[config.mk]
export PLATFORM = ihp-sg13g2
export DESIGN_NAME = csa_pipe_adder
export DESIGN_NICKNAME = d
export VERILOG_FILES = /design/src/rtl/csa_pipe_adder.sv
export SDC_FILE = /design/constraint.sdc
export NUM_CORES = 1
export LEC_CHECK = 0
export BUFFER_PORTS_ARGS = -buffer_cell sg13g2_buf_2
export CAP_MARGIN = 20
export CORE_UTILIZATION = 50
export CTS_CLUSTER_DIAMETER = 30
export DETAILED_ROUTE_END_ITERATION = 10
export GPL_TIMING_DRIVEN = 0
export PLACE_DENSITY = 0.73
export SLEW_MARGIN = 0
export SYNTH_ARGS = -nofsm -noshare
export SYNTH_HDL_FRONTEND = slang
export SYNTH_SLANG_ARGS = --single-unit
[constraint.sdc]
create_clock -name i_clk -period 2.35 [get_ports i_clk]
set_input_delay 0.3525 -clock i_clk [delete_from_list [all_inputs] [get_ports i_clk]]
set_output_delay 0.3525 -clock i_clk [all_outputs]
set_load 0.02 [all_outputs]
[src/rtl/csa_pipe_adder.sv]
// csa_pipe_adder: parametrised pipelined carry-select adder with per-stage valid/ready backpressure.
// Define CSA_PIPE_OVF_EN to add the registered signed-overflow output o_overflow.
module csa_pipe_adder #(
  parameter int WIDTH  = 46,
  parameter int BLOCK  = 4,
  parameter int STAGES = 3
) (
  input  logic             i_clk,
  input  logic             i_rst,
  input  logic             i_valid,
  output logic             o_ready,
  input  logic [WIDTH-1:0] i_add_term1,
  input  logic [WIDTH-1:0] i_add_term2,
  input  logic             i_cin,
  output logic             o_valid,
  input  logic             i_ready,
  output logic [WIDTH-1:0] o_sum,
  output logic             o_cout
`ifdef CSA_PIPE_OVF_EN
  ,
  output logic             o_overflow
`endif
);
  localparam int NSEG = (WIDTH + BLOCK - 1) / BLOCK;
  localparam int SPS  = (NSEG + STAGES - 1) / STAGES;
  localparam int TOPW = WIDTH - (NSEG - 1) * BLOCK;
  localparam logic [BLOCK-1:0] TOPM = {BLOCK{1'b1}} >> (BLOCK - TOPW);
  if (WIDTH < 2 || BLOCK < 1 || BLOCK > WIDTH || STAGES < 1 || STAGES > NSEG) begin : g_bad_params
    $error("csa_pipe_adder: illegal WIDTH/BLOCK/STAGES combination");
  end
  logic [STAGES-1:0] v, ld, c_r, in_c, in_v, nx_c;
  logic [WIDTH-1:0]  a_r [STAGES];
  logic [WIDTH-1:0]  b_r [STAGES];
  logic [WIDTH-1:0]  s_r [STAGES];
  logic [WIDTH-1:0]  in_a [STAGES];
  logic [WIDTH-1:0]  in_b [STAGES];
  logic [WIDTH-1:0]  in_s [STAGES];
  logic [WIDTH-1:0]  nx_s [STAGES];
  // A stage is blocked only if it and every stage after it are full and the sink stalls.
  always_comb begin
    logic full;
    ld = '0;
    full = !i_ready;
    for (int k = STAGES - 1; k >= 0; k--) begin
      full = full && v[k];
      ld[k] = !full;
    end
  end
  always_comb begin
    logic c;
    logic [BLOCK-1:0] am, bm, m;
    logic [BLOCK:0] s0, s1, s;
    c = 1'b0;
    am = '0;
    bm = '0;
    m = '0;
    s0 = '0;
    s1 = '0;
    s = '0;
    for (int k = 0; k < STAGES; k++) begin
      in_a[k] = k == 0 ? i_add_term1 : a_r[k == 0 ? 0 : k - 1];
      in_b[k] = k == 0 ? i_add_term2 : b_r[k == 0 ? 0 : k - 1];
      in_s[k] = k == 0 ? '0 : s_r[k == 0 ? 0 : k - 1];
      in_c[k] = k == 0 ? i_cin : c_r[k == 0 ? 0 : k - 1];
      in_v[k] = k == 0 ? i_valid : v[k == 0 ? 0 : k - 1];
      nx_s[k] = in_s[k];
      c = in_c[k];
      for (int j = 0; j < NSEG; j++) begin
        if (j / SPS == k) begin
          m = j == NSEG - 1 ? TOPM : '1;
          am = BLOCK'(in_a[k] >> (j * BLOCK)) & m;
          bm = BLOCK'(in_b[k] >> (j * BLOCK)) & m;
          s0 = {1'b0, am} + {1'b0, bm};
          s1 = s0 + (BLOCK + 1)'(1);
          s = j == 0 ? s0 + (BLOCK + 1)'(c) : (c ? s1 : s0);
          nx_s[k] = (nx_s[k] & ~(WIDTH'(m) << (j * BLOCK))) | (WIDTH'(s[BLOCK-1:0] & m) << (j * BLOCK));
          c = j == NSEG - 1 ? s[TOPW] : s[BLOCK];
        end
      end
      nx_c[k] = c;
    end
  end
  // Data registers only move on real transactions so outputs stay quiet across bubbles.
  always_ff @(posedge i_clk) begin
    for (int k = 0; k < STAGES; k++) begin
      if (i_rst) begin
        v[k] <= 1'b0;
        a_r[k] <= '0;
        b_r[k] <= '0;
        s_r[k] <= '0;
        c_r[k] <= 1'b0;
      end else begin
        if (ld[k]) v[k] <= in_v[k];
        if (ld[k] && in_v[k]) begin
          a_r[k] <= in_a[k];
          b_r[k] <= in_b[k];
          s_r[k] <= nx_s[k];
          c_r[k] <= nx_c[k];
        end
      end
    end
  end
  assign o_ready = ld[0];
  assign o_valid = v[STAGES-1];
  assign o_sum = s_r[STAGES-1];
  assign o_cout = c_r[STAGES-1];
`ifdef CSA_PIPE_OVF_EN
  assign o_overflow = a_r[STAGES-1][WIDTH-1] ^ b_r[STAGES-1][WIDTH-1] ^ s_r[STAGES-1][WIDTH-1] ^ c_r[STAGES-1];
`endif
endmodule

* After elaboration in Yosys (flattened, before gate mapping)
Memories as Yosys holds them, arrays and structs flattened.
Cells that the tools add are included.
** Word-level totals
- Input port bits :: 97
- Logic and storage cells :: 94
- Output and inout port bits :: 49
- Memories kept :: 3
- Bits in writable memories :: 414
- Flip-flop bits (word level) :: 6
** Cells by class
- Reduce and logical (&&, ||, !) cells :: 10
- Bitwise gates (word level) :: 20
- Mux-type cells :: 31
- Add/sub/neg operators :: 24
** Memories
- a_r :: depth 3, bits a word 46, rd ports 2, clocked after memory_dff 0, wr ports 3, RTL line 32 : logic [WIDTH-1:0] a_r [STAGES];
- b_r :: depth 3, bits a word 46, rd ports 2, clocked after memory_dff 0, wr ports 3, RTL line 33 : logic [WIDTH-1:0] b_r [STAGES];
- s_r :: depth 3, bits a word 46, rd ports 3, clocked after memory_dff 0, wr ports 3, RTL line 34 : logic [WIDTH-1:0] s_r [STAGES];
** Operators by type and width (count)
- 2-to-1 mux 46 bit :: 9
- adder 4 x 4 -> 5 bit :: 11
- adder 5 x 1 -> 5 bit, second input constant :: 10
- 2-to-1 mux 5 bit :: 10
- OR 44 x 46 -> 46 bit :: 1
- OR 46 x 20 -> 46 bit :: 1
- OR 46 x 24 -> 46 bit :: 1
- OR 46 x 28 -> 46 bit :: 1
- OR 46 x 32 -> 46 bit :: 1
- OR 40 x 44 -> 44 bit :: 1
- OR 36 x 40 -> 40 bit :: 1
- OR 32 x 36 -> 36 bit :: 1
- OR 12 x 16 -> 16 bit :: 1
- OR 8 x 12 -> 12 bit :: 1
- 2-to-1 mux 1 bit :: 11
- OR 1 bit :: 9
- OR 4 x 8 -> 8 bit :: 1
- logical AND 1 bit :: 6
- adder 5 x 1 -> 5 bit :: 1
- logical NOT 1 bit :: 4
- adder 2 x 2 -> 3 bit :: 1
- adder 3 x 1 -> 3 bit, second input constant :: 1
- 2-to-1 mux 3 bit :: 1

* Longest topological paths before layout
- Word-level depth :: 10
- Mapped depth :: 13
- Mapped depth without buffers :: 10

* Worst setup path after synthesis
Ideal clock, no wire load.
- Path type :: input port to flip-flop
- Start :: in i_add_term2[0]
- End :: mem s_r[0][15]
- Stages :: 10
- Path buffers :: 1
- Data required time :: 2221 ps
- Arrival time :: 1622 ps
- Path slack :: 598 ps
- Setup time :: 129 ps
- Path through :: o21ai_1 > a21oi_2 > nand4_1 > and4_1 > nor4_2 > a21o_1 > buf_8 > nand4_1 > xnor2_1 > o21ai_1
** RTL lines
- from (decl) :: RTL line 13 : input logic [WIDTH-1:0] i_add_term2,
- to (decl) :: RTL line 34

==> metrics.yaml <==
rsz0062_at_grt: "false"
ioPinCount: 146
core_area_um2: 33800
ctsHoldBuffers: 0
ir_drop_mv: 6.40
multiInputGateArea_um2: 6740
synthCells: 1084
leakage_nw: 859
postSynthAreaPerCell_um2: 16.1
cts_resized: 0
grt_pass1_wl_mm: 57.9
min_path_type: "in -> reg"
crit_top_cell: "buf_1"
worst_pin_slew_ps: 269
cp_max_fo: 8
grt_usage_pct: 10.3
p_comb_share_pct: 7.0
slowest_delay_ps: 250
cts_sinks: 188
holdWs_ps: 157
synth_most_common_cell: "dfrbpq_1"
ys.flop_type: "dfrbpq_1"
worstHoldStart: "i_add_term1[16]"
cp-end-kind: "flop"
routed_wl_mm: 37.7
initial_utilization_pct: 51.5
die_y_um: 222
cts_tree: "built"
drv_slew: 0
antenna_found_initial: 0
hold_end: "a_r[0][16]"
r2r_slack_ps: 460
syn_to_final_growth_pct: 25.9
synth_cell_type_count: 37
clkTransAtPathRegs_ps: 30
htreeDepth: 5
ys_top_cells_by_area: "dfrbpq_1 53%, a22oi_1 7.9%, nand2_1 5.8%"
cp_slowest_cell: "buf_1"
wl_per_cell_um: 24.9
fin_nets: 1608
first_iter_violations: 499
pwr-share-seq_pct: 55.9
clkPwrFrac_pct: 37.1
synth_common_cells: "188 x dfrbpq_1, 139 x nand2_1, 132 x inv_1"
cts-root-buf: "buf_8"
power.density_nw_per_um2: 372
p_switching_mw: 1.39
reg2regPathDepth: 11
synth.yosys.warnings: 1
tapCellCount: 0
worstPathArrival_ps: 2130
netlist_area_um2: 17400
grt_overflow: 0
fillCellCount: 1731
clk_latency_ps: 380
hold_depth: 3
r2r_end: "s_r[0][15]"
yosys.area.top_type: "dfrbpq_1"
regArea_um2: 9210
gp_congestion: 0.512
r2r-start: "v[2]"
wl_metal4_mm: 1.06
vias: 8342
fin_setup_tns_ps: 0
crit_chain: "nor2b_1 > nand3_1 > buf_4 > a21oi_1 > buf_1 > buf_1 > buf_1 > buf_8 > buf_1 > nand2_1 > o21ai_1"
die_x_um: 222
via_per_inst: 5.51
cap_violations: 0
grt_pass1_vias: 8534
fmaxAchievable_mhz: 528
critPathLaunchType: "flop"
num_rows: 48
clock_path_buffers: 3
grt_max_degree: 17
crit_type: "reg -> reg"
antennaDiodeCount: 0
hold_viol: 0
p_int_mw: 6.75
switching_share_pct: 17.1
final_antenna_net_count: 0
metal2Wirelength_mm: 20.0
drc_errors: 0
drv_fanout: 1
min_period_ps: 1890
violations: "max-fanout violations"
status: "complete, but fails checks"
cts_setup_buffers: 0
layout-drive-gt1-share_pct: 13.9
die_area_um2: 49100
setup_viol: 0
relSlewSlack_pct: 89.3
seq_area_frac_synth_pct: 52.9
portBuffers: 139
synth_top_area_share_pct: 52.9
cts_buffers: 49
finalCritPeriodShare_pct: 80.5
wl_metal3_mm: 16.6
hpwl_mm: 30.1
finClkSkew_ps: 11.5
required_ps: 2580
synth_seq_cells: 188
dr.pass1.iters: 5
## sequential cells by signal (all words and copies together), names as in the netlist
register / flops
a_r: 44
s_r: 94
b_r: 44
v: 3
c_r: 3
## power by group through the flow
stage               clock network, mW  logic (mW)  registers (mW)
finish                           3.02       0.567            4.56
global route                     3.18       0.637            4.56
CTS                              3.05       0.562            4.55
detailed placement                  0       0.558            4.59
global placement                    0       0.518            4.59
floorplan                           0       0.362            4.58
## layout make-up
class	count	area share (%)
Buffer	84	3.27
Clock buffer	49	6.87
Clock inverter	4	0.0994
Inverter	133	3.31
Multi-Input combinational cell	678	30.8
Sequential cell	188	42.0
Tie cell	188	6.23
Timing Repair Buffer	189	7.41
## stage by stage
step | power (mW) | area (um^2) | util, % | std cells | worst slack [ps]
2_1_floorplan | 4.94 | 18800 | - | 1271 | 598
3_3_place_gp | 5.11 | 20000 | 59.2 | 1410 | 291
3_5_place_dp | 5.15 | 20400 | 60.3 | 1460 | 246
4_1_cts | 8.16 | 21900 | 64.8 | 1513 | 442
5_1_grt | 8.38 | 21900 | 64.8 | 1513 | 292
6_report | 8.14 | 21900 | 64.8 | 1513 | 457
## metal layers
metal	up-vias	track usage (%)	share of wire (%)
Metal5	-	0	0.088
Metal4	5	0.0626	2.8
Metal3	162	16.5	44
Metal2	3728	25.5	53
Metal1	4447	-	-
## cells by family after synthesis
group           after synthesis  synth area share [%]
compound gates              280                  16.4
simple gates                303                  14.4
buf+inv                     217                  8.29
other cells                   1                0.0417
xor+xnor                     95                  7.93
flops                       188                  52.9
## worst max-delay path, delay by kind of cell (launching register included)
family / cells / cell delay (ps)
buffers and inverters: 6 / 1070
AO/OA/AOI/OAI: 2 / 120
flip-flops: 1 / 190
AND/OR/NAND/NOR: 3 / 370
## how the worst max path moves through the flow
stage                               from         end  slack [ps]  cells after the start
after floorplan           i_add_term2[0]  s_r[0][15]         600                     10
after global placement    i_add_term2[0]  s_r[0][15]         290                     11
after detailed placement           i_rst  s_r[2][32]         250                     10
after CTS                           v[2]  s_r[0][15]         440                     11
after global routing                v[2]  a_r[0][17]         290                     11
final                               v[2]  s_r[0][15]         460                     11
## placed cells by master, fill, tap and decap left out, types with 6 or more instances in the layout
cell,netlist,routed
dfrbpq_1,188,188
tiehi,1,188
buf_2,6,145
nand2_1,139,139
inv_1,132,136
a22oi_1,127,127
buf_1,71,121
a21oi_1,92,92
xnor2_1,64,64
nor2_1,59,59
o21ai_1,41,41
buf_8,5,38
xor2_1,31,31
nor3_1,26,26
nand3_1,19,19
buf_16,0,16
a21o_1,13,13
and2_1,9,9
nand4_1,7,7
nand2b_1,7,7
and3_1,6,6
a221oi_1,6,6
or2_1,6,6
Note: power is estimated with default switching activity, not from simulation.
